Note: the PDK is modified. The flow below ran on IHP SG13G2 with a modified .lib file, in which the cells' delays, pin capacitances and power were randomly rescaled. The results are therefore not those of the original IHP SG13G2. The other PDK files (.lef, .gds, wire RC) are unchanged.

`src/rtl/uart_rx_fifo.sv`:
```
// rtl/uart_rx_fifo.sv - 8N1 UART receiver with show-ahead receive FIFO and sticky error flags
//
// Ports:
//   clk        SoC clock
//   rst_n      asynchronous active-low reset
//   uart_rx    raw serial line, idle high, asynchronous to clk
//   rd_data    head-of-FIFO byte (show-ahead), zero while rd_valid=0
//   rd_valid   FIFO not empty
//   rd_ready   pops the head byte on an edge where rd_valid && rd_ready
//   count      number of bytes queued (0..depth)
//   overrun    sticky: a received byte was dropped because the FIFO was full
//   frame_err  sticky: a stop bit was sampled low
//   err_clr    clears overrun and frame_err (a same-cycle set wins)
module uart_rx_fifo #(
  parameter int CLK_FREQ        = 20_250_000,
  parameter int BAUD_RATE       = 115200,
  parameter int FIFO_ADDR_WIDTH = 3
) (
  input  logic                       clk,
  input  logic                       rst_n,
  input  logic                       uart_rx,
  output logic [7:0]                 rd_data,
  output logic                       rd_valid,
  input  logic                       rd_ready,
  output logic [FIFO_ADDR_WIDTH:0]   count,
  output logic                       overrun,
  output logic                       frame_err,
  input  logic                       err_clr
);

  localparam int CLKS_PER_BIT = CLK_FREQ / BAUD_RATE;
  localparam int DEPTH        = 1 << FIFO_ADDR_WIDTH;
  localparam int TW           = (CLKS_PER_BIT > 2) ? $clog2(CLKS_PER_BIT) : 1;

  localparam logic [TW-1:0] T_FULL = TW'(CLKS_PER_BIT - 1);
  localparam logic [TW-1:0] T_HALF = TW'(CLKS_PER_BIT / 2 - 1);
  localparam logic [FIFO_ADDR_WIDTH:0] C_FULL = (FIFO_ADDR_WIDTH + 1)'(DEPTH);

  localparam logic [2:0] ST_IDLE  = 3'd0;
  localparam logic [2:0] ST_START = 3'd1;
  localparam logic [2:0] ST_DATA  = 3'd2;
  localparam logic [2:0] ST_STOP  = 3'd3;
  localparam logic [2:0] ST_BREAK = 3'd4;

  logic                       rx_meta;
  logic                       rxs;
  logic [2:0]                 state;
  logic [TW-1:0]              timer;
  logic [2:0]                 idx;
  logic [7:0]                 shreg;
  logic [7:0]                 mem [DEPTH];
  logic [FIFO_ADDR_WIDTH-1:0] wr_ptr;
  logic [FIFO_ADDR_WIDTH-1:0] rd_ptr;

  logic bit_end;
  logic stop_ok;
  logic stop_bad;
  logic full;
  logic do_pop;
  logic do_push;
  logic drop;

  assign bit_end  = (timer == T_FULL);
  assign stop_ok  = (state == ST_STOP) && bit_end && rxs;
  assign stop_bad = (state == ST_STOP) && bit_end && !rxs;
  assign full     = (count == C_FULL);
  assign rd_valid = (count != '0);
  assign do_pop   = rd_valid && rd_ready;
  // A pop in the same cycle frees the slot, so a full FIFO can still accept.
  assign do_push  = stop_ok && (!full || do_pop);
  assign drop     = stop_ok && full && !do_pop;
  assign rd_data  = rd_valid ? mem[rd_ptr] : 8'h00;

  // Two-flop synchronizer; reset to the idle line level.
  always_ff @(posedge clk or negedge rst_n) begin
    if (!rst_n) begin
      rx_meta <= 1'b1;
      rxs     <= 1'b1;
    end else begin
      rx_meta <= uart_rx;
      rxs     <= rx_meta;
    end
  end

  always_ff @(posedge clk or negedge rst_n) begin
    if (!rst_n) begin
      state <= ST_IDLE;
      timer <= '0;
      idx   <= 3'd0;
      shreg <= 8'h00;
    end else begin
      case (state)
        ST_IDLE: begin
          if (!rxs) begin
            timer <= '0;
            state <= ST_START;
          end
        end
        ST_START: begin
          // Mid-bit check rejects glitches shorter than half a bit.
          if (timer == T_HALF) begin
            if (rxs) begin
              state <= ST_IDLE;
            end else begin
              timer <= '0;
              idx   <= 3'd0;
              state <= ST_DATA;
            end
          end else begin
            timer <= timer + 1'b1;
          end
        end
        ST_DATA: begin
          if (bit_end) begin
            timer      <= '0;
            shreg[idx] <= rxs;
            if (idx == 3'd7) begin
              state <= ST_STOP;
            end else begin
              idx <= idx + 3'd1;
            end
          end else begin
            timer <= timer + 1'b1;
          end
        end
        ST_STOP: begin
          if (bit_end) begin
            timer <= '0;
            state <= rxs ? ST_IDLE : ST_BREAK;
          end else begin
            timer <= timer + 1'b1;
          end
        end
        ST_BREAK: begin
          // Hold here so a line stuck low reports one error, not 0x00 bytes.
          if (rxs) begin
            state <= ST_IDLE;
          end
        end
        default: state <= ST_IDLE;
      endcase
    end
  end

  // Storage has no reset; rd_data is masked while the FIFO is empty.
  always_ff @(posedge clk) begin
    if (do_push) begin
      mem[wr_ptr] <= shreg;
    end
  end

  always_ff @(posedge clk or negedge rst_n) begin
    if (!rst_n) begin
      wr_ptr <= '0;
      rd_ptr <= '0;
      count  <= '0;
    end else begin
      if (do_push) begin
        wr_ptr <= wr_ptr + 1'b1;
      end
      if (do_pop) begin
        rd_ptr <= rd_ptr + 1'b1;
      end
      case ({do_push, do_pop})
        2'b10:   count <= count + 1'b1;
        2'b01:   count <= count - 1'b1;
        default: count <= count;
      endcase
    end
  end

  always_ff @(posedge clk or negedge rst_n) begin
    if (!rst_n) begin
      overrun   <= 1'b0;
      frame_err <= 1'b0;
    end else begin
      if (drop) begin
        overrun <= 1'b1;
      end else if (err_clr) begin
        overrun <= 1'b0;
      end
      if (stop_bad) begin
        frame_err <= 1'b1;
      end else if (err_clr) begin
        frame_err <= 1'b0;
      end
    end
  end

endmodule

```
`config.mk`:
```
export PLATFORM = ihp-sg13g2
export DESIGN_NAME = uart_rx_fifo
export DESIGN_NICKNAME = d
export VERILOG_FILES = /design/src/rtl/uart_rx_fifo.sv
export SDC_FILE = /design/constraint.sdc
export NUM_CORES = 1
export LEC_CHECK = 0
export ABC_AREA = 1
export ABC_CLOCK_PERIOD_IN_PS = 4140
export BUFFER_PORTS_ARGS = -buffer_cell sg13g2_buf_2
export CORE_ASPECT_RATIO = 1.4
export CORE_MARGIN = 25
export CORE_UTILIZATION = 25
export DETAILED_ROUTE_END_ITERATION = 12
export LIB_FILES = /design/modified/sg13g2_stdcell_typ_1p20V_25C.lib
export PLACE_DENSITY = 0.48
export SLEW_MARGIN = 20
export SYNTH_ARGS = -nofsm -noshare
export SYNTH_HDL_FRONTEND = slang
export SYNTH_SLANG_ARGS = --single-unit
```
`constraint.sdc`:
```
create_clock -name clk -period 4.14 [get_ports clk]
set_input_delay 0.414 -clock clk [delete_from_list [all_inputs] [get_ports clk]]
set_output_delay 0.414 -clock clk [all_outputs]
set_load 0.005 [all_outputs]
```
`ihp-sg13g2_excerpts/config.mk`:
```
# Some lines of ihp-sg13g2/config.mk
# A value set with ?= is a default, which the design's own settings replace.
export DONT_USE_CELLS += \
sg13g2_lgcp_1 \
sg13g2_sighold \
sg13g2_slgcp_1 \
sg13g2_dfrbp_2
export IO_PLACER_V ?= Metal2
export IO_PLACER_H ?= Metal3
export MIN_ROUTING_LAYER    ?= Metal2
export MAX_ROUTING_LAYER    ?= Metal5
```
`ihp-sg13g2_excerpts/tech.lef`:
```
# Some lines of ihp-sg13g2/lef/sg13g2_tech.lef
LAYER Metal2
  TYPE ROUTING ;
  DIRECTION VERTICAL ;
  PITCH 0.48 ;
  WIDTH 0.20 ;
END Metal2
LAYER Metal3
  TYPE ROUTING ;
  DIRECTION HORIZONTAL ;
  PITCH 0.42 ;
  WIDTH 0.20 ;
END Metal3
LAYER Metal4
  TYPE ROUTING ;
  DIRECTION VERTICAL ;
  PITCH 0.48 ;
  WIDTH 0.20 ;
END Metal4
LAYER Metal5
  TYPE ROUTING ;
  DIRECTION HORIZONTAL ;
  PITCH 0.42 ;
  WIDTH 0.20 ;
END Metal5
# Some lines of ihp-sg13g2/lef/sg13g2_stdcell.lef
SITE CoreSite
  CLASS CORE ;
  SIZE 0.48 BY 3.78 ;
END CoreSite
```
`ihp-sg13g2_excerpts/setRC.tcl`:
```
# Some lines of ihp-sg13g2/setRC.tcl
# kohm/um and pF/um, for estimates until the routed wires are extracted.
set_layer_rc -layer Metal2 -resistance 2.53519E-03 -capacitance 1.69121E-04
set_layer_rc -layer Metal3 -resistance 1.54329E-03 -capacitance 1.82832E-04
set_layer_rc -layer Metal4 -resistance 6.31424E-04 -capacitance 1.66454E-04
set_layer_rc -layer Metal5 -resistance 6.84051E-04 -capacitance 8.57431E-05
set_wire_rc -signal -resistance 2.07259E-03 -capacitance 1.73072E-04
set_wire_rc -clock -resistance 2.48603E-03 -capacitance 1.44812E-04
```
`ihp-sg13g2_excerpts/modified/cells.lib`:
```
/* Modified .lib (not the original IHP SG13G2 values) */
/* An excerpt, not the whole library; the values are the modified ones that the flow read. Cells:
   for some kinds of gate, the type with the most total area after synthesis of run 1. Some cells of
   the worst setup path after synthesis of run 1 are included. Delay tables are given for some arcs
   of that path, cut to the rows and columns near its slews and loads. Where several tables fit an
   arc's edges, the slowest sets its delay; tables that set no delay on this path are left out. The
   other tables are samples, cut to their first index points. Everything else is left out. */
/* /design/modified/sg13g2_stdcell_typ_1p20V_25C.lib (modified) */
library (sg13g2_stdcell_typ_1p20V_25C) {
  delay_model : table_lookup;
  capacitive_load_unit (1,pf);
  leakage_power_unit : "1pW";
  time_unit : "1ns";
  voltage_unit : "1V";
  nom_voltage : 1.2;
  power_lut_template (POWER_7x7ds1) {
    variable_1 : input_transition_time;
    variable_2 : total_output_net_capacitance;
  }
  lu_table_template (TIMING_DELAY_7x7ds1) {
    variable_1 : input_net_transition;
    variable_2 : total_output_net_capacitance;
  }
  power_lut_template (passive_POWER_7x1ds1) {
    variable_1 : input_transition_time;
  }
  cell (sg13g2_a21oi_1) {
    area : 9.072;
    cell_leakage_power : 72.1205;
    pin (Y) {
      direction : "output";
      function : "!((A1*A2)+B1)";
      timing () {
        related_pin : "B1";
        timing_sense : negative_unate;
        timing_type : combinational;
        when : "(A1 * !A2)";
        cell_fall (TIMING_DELAY_7x7ds1) {
          index_1 ("0.0186, 0.0966");
          index_2 ("0.001, 0.0234, 0.039");
          values ( \
            "0.0229289, 0.0765837, 0.112352", \
            "0.04537, 0.124139, 0.16303" \
          );
        }
      }
      internal_power () {
        related_pin : "B1";
        rise_power (POWER_7x7ds1) {
          index_1 ("0.0186, 0.0966");
          index_2 ("0.001, 0.0234");
          values ( \
            "0.00251345, 0.00301494", \
            "0.00244683, 0.00273601" \
          );
        }
      }
    }
    pin (A1) {
      direction : "input";
      capacitance : 0.00256183;
    }
    pin (A2) {
      direction : "input";
      capacitance : 0.00259207;
    }
    pin (B1) {
      direction : "input";
      capacitance : 0.00244655;
    }
  }
  cell (sg13g2_and3_1) {
    area : 12.7008;
    cell_leakage_power : 71.8644;
    pin (X) {
      direction : "output";
      function : "(A*B*C)";
      timing () {
        related_pin : "A";
        timing_sense : positive_unate;
        timing_type : combinational;
        cell_rise (TIMING_DELAY_7x7ds1) {
          index_1 ("0.0186, 0.0966");
          index_2 ("0.001, 0.0234");
          values ( \
            "0.106981, 0.196955", \
            "0.144823, 0.235403" \
          );
        }
      }
    }
    pin (A) {
      direction : "input";
      capacitance : 0.00286536;
    }
    pin (B) {
      direction : "input";
      capacitance : 0.00284128;
    }
    pin (C) {
      direction : "input";
      capacitance : 0.0028504;
    }
  }
  cell (sg13g2_buf_1) {
    area : 7.2576;
    cell_leakage_power : 68.3965;
    pin (X) {
      direction : "output";
      function : "A";
    }
    pin (A) {
      direction : "input";
      capacitance : 0.00224076;
    }
  }
  cell (sg13g2_buf_4) {
    area : 14.5152;
    pin (X) {
      direction : "output";
      function : "A";
      timing () {
        related_pin : "A";
        timing_sense : positive_unate;
        timing_type : combinational;
        cell_fall (TIMING_DELAY_7x7ds1) {
          index_1 ("0.0186, 0.0966");
          index_2 ("0.001, 0.0936");
          values ( \
            "0.0855491, 0.173505", \
            "0.136788, 0.226125" \
          );
        }
      }
    }
    pin (A) {
      direction : "input";
      capacitance : 0.00366513;
    }
  }
  cell (sg13g2_dfrbpq_1) {
    area : 48.9888;
    cell_leakage_power : 296.099;
    pin (Q) {
      direction : "output";
      function : "IQ";
      timing () {
        related_pin : "CLK";
        timing_sense : non_unate;
        timing_type : rising_edge;
        cell_fall (TIMING_DELAY_7x7ds1) {
          index_1 ("0.0186, 0.0966, 0.174");
          index_2 ("0.001, 0.0234");
          values ( \
            "0.154285, 0.209118", \
            "0.191894, 0.246853", \
            "0.217177, 0.272107" \
          );
        }
      }
    }
    pin (CLK) {
      direction : "input";
      capacitance : 0.00210496;
      internal_power () {
        rise_power (passive_POWER_7x1ds1) {
          index_1 ("0.0186, 0.0966");
          values ( \
            "0.013919, 0.0134322" \
          );
        }
      }
    }
    pin (D) {
      direction : "input";
      capacitance : 0.00107891;
    }
    pin (RESET_B) {
      direction : "input";
      capacitance : 0.00386586;
    }
    ff (IQ,IQN) {
      clear : "RESET_B'";
      clocked_on : "CLK";
      next_state : "D";
    }
  }
  cell (sg13g2_inv_1) {
    area : 5.4432;
    cell_leakage_power : 40.322;
    pin (Y) {
      direction : "output";
      function : "!(A)";
    }
    pin (A) {
      direction : "input";
      capacitance : 0.00266673;
    }
  }
  cell (sg13g2_inv_2) {
    area : 7.2576;
    pin (Y) {
      direction : "output";
      function : "!(A)";
      timing () {
        related_pin : "A";
        timing_sense : negative_unate;
        timing_type : combinational;
        cell_rise (TIMING_DELAY_7x7ds1) {
          index_1 ("0.0186, 0.0966, 0.174, 0.3294");
          index_2 ("0.001, 0.0468");
          values ( \
            "0.0211005, 0.0994765", \
            "0.0397229, 0.149525", \
            "0.0487653, 0.188924", \
            "0.0595597, 0.250263" \
          );
        }
      }
    }
    pin (A) {
      direction : "input";
      capacitance : 0.00527764;
    }
  }
  cell (sg13g2_mux2_1) {
    area : 18.144;
    cell_leakage_power : 172.437;
    pin (X) {
      direction : "output";
      function : "(!S*A0)+(S*A1)";
      timing () {
        related_pin : "A0";
        timing_sense : positive_unate;
        timing_type : combinational;
        cell_rise (TIMING_DELAY_7x7ds1) {
          index_1 ("0.0186, 0.0966, 0.174");
          index_2 ("0.001, 0.0234");
          values ( \
            "0.113533, 0.215019", \
            "0.164568, 0.266532", \
            "0.199297, 0.302544" \
          );
        }
      }
    }
    pin (A0) {
      direction : "input";
      capacitance : 0.00241908;
    }
    pin (A1) {
      direction : "input";
      capacitance : 0.00250961;
    }
    pin (S) {
      direction : "input";
      capacitance : 0.00439377;
    }
  }
  cell (sg13g2_nand2_1) {
    area : 7.2576;
    cell_leakage_power : 57.6844;
    pin (Y) {
      direction : "output";
      function : "!(A*B)";
      internal_power () {
        related_pin : "B";
        rise_power (POWER_7x7ds1) {
          index_1 ("0.0186, 0.0966, 0.174");
          index_2 ("0.001, 0.0234, 0.039");
          values ( \
            "0.00262787, 0.00282663, 0.00279338", \
            "0.00242235, 0.00264324, 0.00265024", \
            "0.00257908, 0.00256016, 0.00261015" \
          );
        }
      }
    }
    pin (A) {
      direction : "input";
      capacitance : 0.0023376;
    }
    pin (B) {
      direction : "input";
      capacitance : 0.00241228;
    }
  }
  cell (sg13g2_nand3_1) {
    area : 9.072;
    pin (Y) {
      direction : "output";
      function : "!(A*B*C)";
      timing () {
        related_pin : "A";
        timing_sense : negative_unate;
        timing_type : combinational;
        cell_fall (TIMING_DELAY_7x7ds1) {
          index_1 ("0.0186, 0.0966");
          index_2 ("0.001, 0.0234");
          values ( \
            "0.0553513, 0.227106", \
            "0.08747, 0.273522" \
          );
        }
      }
    }
    pin (A) {
      direction : "input";
      capacitance : 0.00233261;
    }
    pin (B) {
      direction : "input";
      capacitance : 0.00243769;
    }
    pin (C) {
      direction : "input";
      capacitance : 0.00241313;
    }
  }
  cell (sg13g2_nor2_1) {
    area : 7.2576;
    cell_leakage_power : 31.5109;
    pin (Y) {
      direction : "output";
      function : "!(A+B)";
    }
    pin (A) {
      direction : "input";
      capacitance : 0.00325353;
    }
    pin (B) {
      direction : "input";
      capacitance : 0.00312339;
    }
  }
  cell (sg13g2_nor2_2) {
    area : 10.8864;
    pin (Y) {
      direction : "output";
      function : "!(A+B)";
      timing () {
        related_pin : "B";
        timing_sense : negative_unate;
        timing_type : combinational;
        cell_rise (TIMING_DELAY_7x7ds1) {
          index_1 ("0.0186, 0.0966, 0.174, 0.3294");
          index_2 ("0.001, 0.0234, 0.039");
          values ( \
            "0.0487656, 0.155928, 0.227611", \
            "0.0809883, 0.20919, 0.282482", \
            "0.0975692, 0.253732, 0.333507", \
            "0.120564, 0.321845, 0.418699" \
          );
        }
      }
    }
    pin (A) {
      direction : "input";
      capacitance : 0.00620955;
    }
    pin (B) {
      direction : "input";
      capacitance : 0.00599662;
    }
  }
  cell (sg13g2_o21ai_1) {
    area : 9.072;
    cell_leakage_power : 48.1232;
    pin (Y) {
      direction : "output";
      function : "!((A1+A2)*B1)";
      timing () {
        related_pin : "A1";
        timing_sense : negative_unate;
        timing_type : combinational;
        cell_rise (TIMING_DELAY_7x7ds1) {
          index_1 ("0.0186, 0.0966, 0.174");
          index_2 ("0.001, 0.0234");
          values ( \
            "0.120983, 0.404765", \
            "0.17258, 0.463418", \
            "0.20613, 0.513615" \
          );
        }
      }
    }
    pin (A1) {
      direction : "input";
      capacitance : 0.00343898;
    }
    pin (A2) {
      direction : "input";
      capacitance : 0.00340741;
    }
    pin (B1) {
      direction : "input";
      capacitance : 0.00327382;
    }
  }
  cell (sg13g2_or4_1) {
    area : 14.5152;
    cell_leakage_power : 57.0901;
    pin (X) {
      direction : "output";
      function : "(A+B+C+D)";
      timing () {
        related_pin : "A";
        timing_sense : positive_unate;
        timing_type : combinational;
        cell_rise (TIMING_DELAY_7x7ds1) {
          index_1 ("0.0186, 0.0966, 0.174");
          index_2 ("0.001, 0.0234, 0.039");
          values ( \
            "0.0722785, 0.146794, 0.194072", \
            "0.118374, 0.192726, 0.24002", \
            "0.150227, 0.225901, 0.273022" \
          );
        }
      }
    }
    pin (A) {
      direction : "input";
      capacitance : 0.00251021;
    }
    pin (B) {
      direction : "input";
      capacitance : 0.00242224;
    }
    pin (C) {
      direction : "input";
      capacitance : 0.00239046;
    }
    pin (D) {
      direction : "input";
      capacitance : 0.00231082;
    }
  }
  cell (sg13g2_tiehi) {
    area : 7.2576;
    cell_leakage_power : 24.3878;
    pin (L_HI) {
      direction : "output";
      function : "1";
    }
  }
  cell (sg13g2_xnor2_1) {
    area : 14.5152;
    cell_leakage_power : 134.389;
    pin (Y) {
      direction : "output";
      function : "!(A^B)";
      timing () {
        related_pin : "A";
        timing_sense : non_unate;
        timing_type : combinational;
        cell_rise (TIMING_DELAY_7x7ds1) {
          index_1 ("0.0186, 0.0966");
          index_2 ("0.001, 0.0234");
          values ( \
            "0.0587478, 0.201328", \
            "0.0884928, 0.23607" \
          );
        }
      }
    }
    pin (A) {
      direction : "input";
      capacitance : 0.004385;
    }
    pin (B) {
      direction : "input";
      capacitance : 0.00396888;
    }
  }
}
```
(results with the modified .lib)
Yosys cells after proc, flatten, opt, wreduce, memory -nomap -nowiden
Memory sizes are Yosys's and may differ from the RTL's.
Cells that the tools add are included.
- add/subtract/negate cells: 6
- $lt $le $gt $ge: 2
- equality and inequality tests: 18
- mux-type cells: 28
- reductions and logical operators: 23
- operators by type and width (cell ; count):
    two-way mux 3 bit ; 11
    two-way mux 8 bit ; 4
    case mux 8 bit (3 select lines) ; 1
    != test 2 bit, second input constant ; 8
    case mux 3 bit (5 select lines) ; 1
    adder 3 x 1 -> 3 bit, second input constant ; 3
    adder 8 x 1 -> 8 bit, second input constant ; 1
    bitwise mux 8 bit ; 1
    equality test 8 x 7 -> 1 bit, second input constant ; 1
    equality test 8 bit, second input constant ; 1
    logical AND 1 bit ; 8
    case mux 4 bit (2 select lines) ; 1
    nonzero test 2 bit ; 4
    equality test 3 x 2 -> 1 bit, second input constant ; 2
    equality test 3 bit, second input constant ; 2
    two-way mux 1 bit ; 6
    case mux 3 bit (2 select lines) ; 1
    AND reduction 6 bit ; 1
    AND reduction 5 bit ; 1
    adder 4 x 1 -> 4 bit, second input constant ; 1
    equality test 4 bit, second input constant ; 1
    < comparator 3 x 4 -> 1 bit, second input constant ; 1
    nonzero test 4 bit ; 1
    subtractor 4 x 1 -> 4 bit, second input constant ; 1
    12 further kinds ; 14
- flip-flop bits (word level): 36
- memory bits (writable): 64
- input bits: 5
- output and inout port bits: 15
- word-level logic and storage cells: 89
- memories: 1
- memories (memory ; depth ; bits a word ; rd ports ; clocked after Yosys merged registers in ; write ports ; RTL line ; text):
    mem ; 8 ; 8 ; 1 ; 0 ; 1 ; 51 ; logic [7:0] mem [DEPTH];

Logic depth before layout (Yosys ltp)
Gate-level depths: netlist of run 1.
- depth after elaboration: 6
- gate-level depth with buffers: 14

Least setup slack after synthesis of run 1
Ideal clock, no wire load.
- kind: reg2reg
- from: register state[2]
- to: memory mem[3][7]
- library setup time: 0.121 ns
- arrival time: 1.509 ns
- slack: 2.510 ns
- cell stages (with the launch flop): 14
- path buffers: 3
- clock period less this slack: 1.630 ns
- path through: dfrbpq_1 > buf_16 > inv_8 > nand3_1 > nor2_2 > nand4_1 > inv_2 > nand2_2 > inv_2 > nand3_1 > buf_4 > buf_16 > nor2_2 > a21oi_1
- longest elaborated chain between the ends: 6
- ends and longest elaborated chain (item ; RTL line ; text):
    start: declaration ; 47 ; logic [2:0] state;
    start signal: assignment ; 129 ; state <= rxs ? ST_IDLE : ST_BREAK;
    equality test 3 x 2 -> 1 bit ; 64 ; assign stop_ok = (state == ST_STOP) && bit_end && rxs;
    logical AND 1 bit (2 in a row) ; 64 ;
    logical AND 1 bit ; 70 ; assign do_push = stop_ok && (!full || do_pop);
    two-way mux 1 bit ; 147 ; if (do_push) begin
    two-way mux 1 bit (not written as such) ; 148 ; mem[wr_ptr] <= shreg;
    end: declaration ; 51 ;
Every way passes these cells.

Worst setup path after layout of run 1
- from: register rd_ptr[0]
- to: output port rd_data[2]
- longest elaborated chain between the ends: 2
- ends and longest elaborated chain (item ; RTL line ; text):
    start: declaration ; 53 ; logic [FIFO_ADDR_WIDTH-1:0] rd_ptr;
    start signal: assignment ; 162 ; rd_ptr <= rd_ptr + 1'b1;
    memory (8 x 8 bit) ; -- ;
    two-way mux 8 bit ; 72 ; assign rd_data = rd_valid ? mem[rd_ptr] : 8'h00;
    end: declaration ; 22 ; output logic [7:0] rd_data,
Every way passes these cells.

Cells and area after synthesis of run 1, for the excerpt's cell types
- cells by type (cell ; count ; area of all instances (um^2)):
    dfrbpq_1 ; 100 ; 4898.9
    nand2_1 ; 174 ; 1262.8
    a21oi_1 ; 60 ; 544.3
    inv_1 ; 89 ; 484.4
    nand3_1 ; 51 ; 462.7
    nor2_1 ; 40 ; 290.3
    o21ai_1 ; 21 ; 190.5
    xnor2_1 ; 10 ; 145.2
    buf_1 ; 16 ; 116.1
    buf_4 ; 7 ; 101.6
    and3_1 ; 6 ; 76.2
    nor2_2 ; 4 ; 43.5
    inv_2 ; 3 ; 21.8
    mux2_1 ; 1 ; 18.1
    or4_1 ; 1 ; 14.5
    tiehi ; 1 ; 7.3
    other types (15) ; 80 ; 885.2
    total ; 664 ; 9563.4

Worst setup path after synthesis of run 1, arc by arc
Ideal clock, no wire load.
- kind: reg2reg
- clock arrival at the launching flip-flop: 0.0000 ns
- arcs (cell ; pins ; edges ; slew at the input (ns) ; fanout ; load capacitance (pF) ; arc delay (ns)):
    dfrbpq_1 ; CLK to Q ; rise to fall ; 0.0000 ; 1 ; 0.0166 ; 0.1835
    buf_16 ; A to X ; fall to fall ; 0.0592 ; 10 ; 0.0488 ; 0.1247
    inv_8 ; A to Y ; fall to rise ; 0.0361 ; 3 ; 0.0075 ; 0.0260
    nand3_1 ; A to Y ; rise to fall ; 0.0177 ; 3 ; 0.0115 ; 0.1354
    nor2_2 ; B to Y ; fall to rise ; 0.1506 ; 3 ; 0.0075 ; 0.1353
    nand4_1 ; B to Y ; rise to fall ; 0.1114 ; 2 ; 0.0091 ; 0.2121
    inv_2 ; A to Y ; fall to rise ; 0.1798 ; 5 ; 0.0141 ; 0.0897
    nand2_2 ; A to Y ; rise to fall ; 0.0737 ; 3 ; 0.0149 ; 0.0977
    inv_2 ; A to Y ; fall to rise ; 0.0810 ; 3 ; 0.0071 ; 0.0498
    nand3_1 ; A to Y ; rise to fall ; 0.0396 ; 1 ; 0.0035 ; 0.0837
    buf_4 ; A to X ; fall to fall ; 0.0771 ; 7 ; 0.0349 ; 0.1565
    buf_16 ; A to X ; fall to fall ; 0.0583 ; 10 ; 0.0321 ; 0.1200
    nor2_2 ; B to Y ; fall to rise ; 0.0319 ; 1 ; 0.0025 ; 0.0617
    a21oi_1 ; B1 to Y ; rise to fall ; 0.0514 ; 1 ; 0.0011 ; 0.0326
- arrival time: 1.5086 ns
- data required time: 4.0186 ns
- slack: 2.5100 ns

(results with the modified .lib)
==> flow_summary.toml, run 1 <==
[status]
violations = "fanout limit"
status = "finished, violations left"

[clocking]
cts_resized = 0
cts_made_buffers = 17
cts-root-buf = "buf_8"
cts_tree = "done"
cts_buffer_depth = 2
clkLatencyLatePin_ns = 0.43
clock_sinks = 100
post-cts-setup-buffer-count = 0
postCtsHoldBufs = 0
path_clk_slew_ns = 0.04
cts_max_level = 4

[synthesis]
yosysSeqAreaShare_pct = 51.23
yosys_register_bits = 100
synth-main-ff-cell = "dfrbpq_1"
yosys-top-cells-area = "dfrbpq_1 (51%), nand2_1 (13%), a21oi_1 (5.7%)"
yosysTopAreaCell = "dfrbpq_1"
yosysTopAreaCellShare_pct = 51.23
synth_area_per_cell_um2 = 14.40
yosys_warnings = 1
syn-cell-area_um2 = 9564
synthCells = 664
synth.distinct_cells = 31

[route]
dr.pass1.iters = 5
detail-route-antenna-nets = 0
dr_total_vias = 4177
vias_per_cell = 5.397
detail_route.wl_per_cell_um = 23.38
drt_iter0_drc = 244
finalWirelength_um = 18100
drc = 0

[worst_setup_path]
crit_chain = "inv_1, nand2_1, inv_1, buf_1, buf_1, nand2_1, nand3_1, and3_1, buf_2"
required_ns = 3.73
r2r-start = "state[2]"
critPathKind = "flop to output port"
cp-end-kind = "output port"
slowest_stage = "buf_1"
timing.rr.end = "mem[6][5]"
r2r_setup_slack_ns = 2.06
start_kind = "flop"
arrival_ns = 2.03
cp_slowest_stage_delay_ns = 0.31
critPathBufInv = 5
crit_fanout = 8
crit_family = "buffers and inverters"
r2r.worst_path.cells = 11

[floorplan]
io_pins = 20
die_w_um = 215.3
dieArea_um2 = 60590
core_um2 = 37340
initial_utilization_pct = 25.61
num_rows = 60
tapCellCount = 0
die_h_um = 281.4

[global_route]
grt_antenna_before_repair = 0
grt_use_total_pct = 4.213
grt_max_degree = 17
grt_pass1_vias = 4333
grt_overflow = 0
grt_pass1_wl_um = 28760

[timing]
layout_min_cycle_time_ns = 2.443
fin_crit_sh_pct = 59.00
finalMaxSlewViolations = 0
hold-worst-slack_ns = 0.1195
slew_headroom_pct = 73.16
clock_skew_ns = 0.01380
max_freq_mhz = 409.4
setup-tns-final_ns = 0
rsz0062_at_grt = "false"
drv_fanout = 1
hold_viol = 0
setup_viol = 0
worstMarginPinSlew_ns = 0.6729

[cells_and_area]
fin_util_pct = 29.15
n_antenna_cell = 0
syn_to_final_growth_pct = 13.83
final_nets = 769
drive_gt1_share_pct = 6.718

[place]
gp_congestion = 0.4596
port_buffers = 19
dp_hpwl_um = 14030

[min_path]
hold_depth = 2
hp-start = "uart_rx"
hp-class = "input pin to flop"
holdPathEnd = "rx_meta"

[run]
max_cap_violations = 0

[power]
p_per_area_nw_per_um2 = 318.9
p_leak_nw = 731.7
ir_drop_mv = 3.136
-- Yosys cell counts, types with 4 or more instances --
| cell type | number |
|---|---|
| o21ai_1 | 21 |
| a22oi_1 | 7 |
| nor2_2 | 4 |
| inv_1 | 89 |
| nand3_1 | 51 |
| nand2b_1 | 36 |
| nand4_1 | 6 |
| a21oi_1 | 60 |
| and3_1 | 6 |
| dfrbpq_1 | 100 |
| buf_4 | 7 |
| nor2b_1 | 5 |
| buf_1 | 16 |
| xnor2_1 | 10 |
| buf_2 | 5 |
| nor2_1 | 40 |
| nand2_1 | 174 |
-- sequential cells by signal, summed over array words and instances (netlist names) --
signal	count
mem	64
shreg	8
timer	8
count	4
idx	3
rd_ptr	3
state	3
wr_ptr	3
frame_err	1
overrun	1
rx_meta	1
rxs	1
-- per-layer routing --
layer   wire [um]  part of all wire [%]  vias to the layer above  GRT usage, %
Metal1          -                     -                     2314             -
Metal2      10290                    57                     1814         10.84
Metal3       7464                    41                       46         6.405
Metal4        336                   1.9                        3             0
Metal5          3                 0.017                        -             0
-- layout make-up --
type / instances / area, um2
tie cells: 64 / 464.5
clock buffers: 29 / 836.4
repair buffers: 48 / 382.8
inverters: 95 / 546.1
multi-input cells: 438 / 3758
flip-flops and latches: 100 / 4899
fillers: 2572 / 26450
-- how the worst max path moves through the flow --
stage,cells after the start,end,start
floorplan,13,mem[3][7],state[2]
global placement,11,mem[6][5],state[2]
detailed placement,11,mem[6][6],state[2]
CTS,9,rd_data[2],rd_ptr[0]
global route,9,rd_data[2],rd_ptr[0]
finish,9,rd_data[2],rd_ptr[0]
-- worst reg2reg max path, stage delays in order (launching register included) --
cell      delay (ns)
dfrbpq_1        0.26
inv_8           0.05
nand3_1         0.17
nor2_2          0.19
nand4_1         0.25
inv_2           0.13
nand3_1         0.23
buf_1           0.23
buf_1           0.24
nor2_1          0.14
a21oi_1         0.06
inv_1           0.04
-- power by group --
group | internal [mW] | switching, mW
Clock | 0.742 | 0.276
Sequential | 1.75 | 0.0454
Combinational | 0.299 | 0.353
Total | 2.80 | 0.675
-- placed cells by master, fill, tap and decap left out, drive strengths merged --
cell type,Yosys,routed
xnor2,10,10
a22oi,7,7
buf,30,77
nand4,6,6
nor2b,5,5
a21oi,60,60
or4,1,1
mux2,1,1
and3,6,6
inv,95,95
tiehi,1,64
and2,3,3
nor3,4,4
a21o,3,3
nand3,51,51
dfrbpq,100,100
nor2,44,44
o21ai,21,21
nand2,177,177
nor4,1,1
nand2b,36,36
a221oi,2,2
-- cells by family (layout without fill, tap and decap cells) --
group | Yosys count | in the layout | synth area share, %
muxes | 1 | 1 | 0.1897
xor gates and xnor gates | 10 | 10 | 1.518
buffers and inverters | 125 | 172 | 9.410
DFF | 100 | 100 | 51.23
other | 1 | 64 | 0.07589
and+or+nand+nor | 334 | 334 | 28.40
AOI/OAI and AO/OA | 93 | 93 | 9.180
-- per-stage QoR --
stage	setup WS, ns	power [mW]	instances	instance area, um2
6_report	1.697	3.472	774	10890
5_1_grt	1.369	3.644	774	10890
4_1_cts	1.612	3.513	774	10890
3_5_place_dp	2.013	2.487	745	10050
3_3_place_gp	2.052	2.495	745	10050
2_1_floorplan	2.510	2.247	727	10020
No activity file was read; power rests on OpenSTA's default activity.
==> run 2: changes to the inputs <==
--- a/config.mk
+++ b/config.mk
@@ -6,7 +6,7 @@
 export NUM_CORES = 1
 export LEC_CHECK = 0
 export ABC_AREA = 1
-export ABC_CLOCK_PERIOD_IN_PS = 4140
+export ABC_CLOCK_PERIOD_IN_PS = 2430
 export BUFFER_PORTS_ARGS = -buffer_cell sg13g2_buf_2
 export CORE_ASPECT_RATIO = 1.4
 export CORE_MARGIN = 25
==> constraint.sdc (replaced) <==
create_clock -name clk -period 2.43 [get_ports clk]
set_input_delay 0.243 -clock clk [delete_from_list [all_inputs] [get_ports clk]]
set_output_delay 0.243 -clock clk [all_outputs]
set_load 0.005 [all_outputs]
(results with the modified .lib)
==> run 2 against run 1 <==
Net effect: the flow still finishes with violations (fanout limit); clock power rose by 69%; cell count rose by 0.52%; die area did not move; setup slack got worse by 1.4 ns; combinational power rose by 72%; design area rose by 0.35%; sequential share of layout area fell by 0.16 points; routed wire length rose by 1.4%; via count rose by 0.77%; critical path depth fell by 1; critical endpoint is now rd_data[4]; largest power group unchanged.
==> flow_summary.toml, run 2 (same netlist as run 1, synthesis figures left out) <==
[floorplan]
die_w_um = 215.3
die_h_um = 281.4
dieArea_um2 = 60590
core_um2 = 37340
io_pins = 20
initial_utilization_pct = 25.61
tapCellCount = 0
num_rows = 60

[timing]
fin_crit_sh_pct = 87.54
worstMarginPinSlew_ns = 0.4674
rsz0062_at_grt = "false"
hold_viol = 0
layout_min_cycle_time_ns = 2.127
setup-tns-final_ns = 0
max_freq_mhz = 470.1
fin_ws_ns = 0.3028
drv_fanout = 1
slew_headroom_pct = 81.36
setup_viol = 0
clock_skew_ns = 0.004699
finalMaxSlewViolations = 0

[route]
detail_route.wl_per_cell_um = 23.58
dr_total_vias = 4209
vias_per_cell = 5.410
finalWirelength_um = 18350
dr.pass1.iters = 4
drt_iter0_drc = 159
detail-route-antenna-nets = 0
drc = 0

[clocking]
cts_resized = 0
cts_tree = "done"
clkLatencyLatePin_ns = 0.43
cts_max_level = 4
cts_buffer_depth = 2
cts-root-buf = "buf_8"
path_clk_slew_ns = 0.04
cts_made_buffers = 17
clock_sinks = 100

[cells_and_area]
final_nets = 773
syn_to_final_growth_pct = 14.23
reg_top3 = "mem: 64 flops, shreg: 8 flops, timer: 8 flops"
final_common_cell = "nand2_1"
n_antenna_cell = 0
max_flop_register = "mem"
largest_reg_flops = 64
drive_gt1_share_pct = 6.684
final_cell_mix = "nand2_1 (174), dfrbpq_1 (100), inv_1 (89)"

[run]
max_cap_violations = 0

[global_route]
grt_busiest_layer = "Metal2"
grt_util_metal4_pct = 0
grt_use_total_pct = 4.203
grt_pass1_vias = 4267
grt_antenna_before_repair = 0
gr-usage-metal3_pct = 6.187
grt_use_metal2_pct = 11.07
grt_max_degree = 17
grt_overflow = 0
grt_pass1_wl_um = 28270

[power]
p_per_area_nw_per_um2 = 540.6
p_leak_nw = 731.3
ir_drop_mv = 25.69

[worst_setup_path]
start_kind = "flop"
arrival_ns = 1.88
critPathKind = "flop to output port"
cp-end-kind = "output port"
crit_fanout = 8
required_ns = 2.19

[place]
dp_hpwl_um = 14460
gp_congestion = 0.4556
port_buffers = 19
preCtsSetupSlack_ns = 0.4410

[min_path]
hp-class = "input pin to flop"

[status]
violations = "fanout limit"
status = "finished, violations left"
==> run 2: cell count changes in the layout (fill, tap and decap cells not counted) <==
cell           delta
buf_1             +3
dlygate4sd3_1     +1
==> run 2: critical path, cell delays in order, from the launching register on <==
cell and delay (ns):
dfrbpq_1 0.21, inv_1 0.10, buf_1 0.28, buf_1 0.28, nand2b_1 0.12, nand3_1 0.06, nand3_1 0.14, and3_1 0.15
buf_2 0.12
==> run 2: worst paths after layout <==
kind	startpoint	end	slack, ns	cells past startpoint
max in group asynchronous	rst_n	shreg[4]	1.74	3
setup reg to reg	state[2]	mem[3][5]	0.44	12
hold reg to reg	rx_meta	rxs	0.20	0
setup / recovery	rd_ptr[0]	rd_data[4]	0.30	8
min in group asynchronous	rst_n	timer[3]	0.13	1
hold / removal	err_clr	frame_err	0.08	2
==> run 2: final cells by class <==
cell class | count | area, um2
Tie cell | 64 | 464.5
Fill cell | 2573 | 26420
Clock buffer | 29 | 836.4
Timing Repair Buffer | 52 | 420.9
Sequential cell | 100 | 4899
Multi-Input combinational cell | 438 | 3758
Inverter | 95 | 546.1
==> run 2: timing repair <==
| item | 4_1_cts | 5_1_grt |
|---|---|---|
| hold endpoints to repair | 1 | 0 |
| endpoints found under the setup margin | 0 | 0 |
| setup buffers | 0 | 0 |
| hold buffers | 1 | 0 |
==> run 2: routing by layer <==
layer | vias up | part of all wire, % | routed length (um)
Metal5 | - | 0 | 0
Metal4 | 0 | 3.5 | 635
Metal3 | 52 | 40 | 7426
Metal2 | 1837 | 56 | 10290
Metal1 | 2320 | - | -
==> run 2: through the flow <==
step	util (%)	instances	area, um2	power (mW)	hold WS (ns)
after floorplan	-	727	10020	3.829	0.1824
after global placement	26.97	748	10070	4.261	0.1874
after detailed placement	26.97	748	10070	4.249	0.1861
after CTS	29.26	778	10920	5.983	0.05394
after global routing	29.26	778	10920	6.188	0.05826
final	29.26	778	10920	5.906	0.07560
==> run 2: report_power, final <==
group / switching (mW) / internal, mW / total, mW
clock network: 0.455 / 1.27 / 1.72
registers: 0.0794 / 2.99 / 3.07
logic: 0.603 / 0.514 / 1.12
total: 1.14 / 4.77 / 5.91
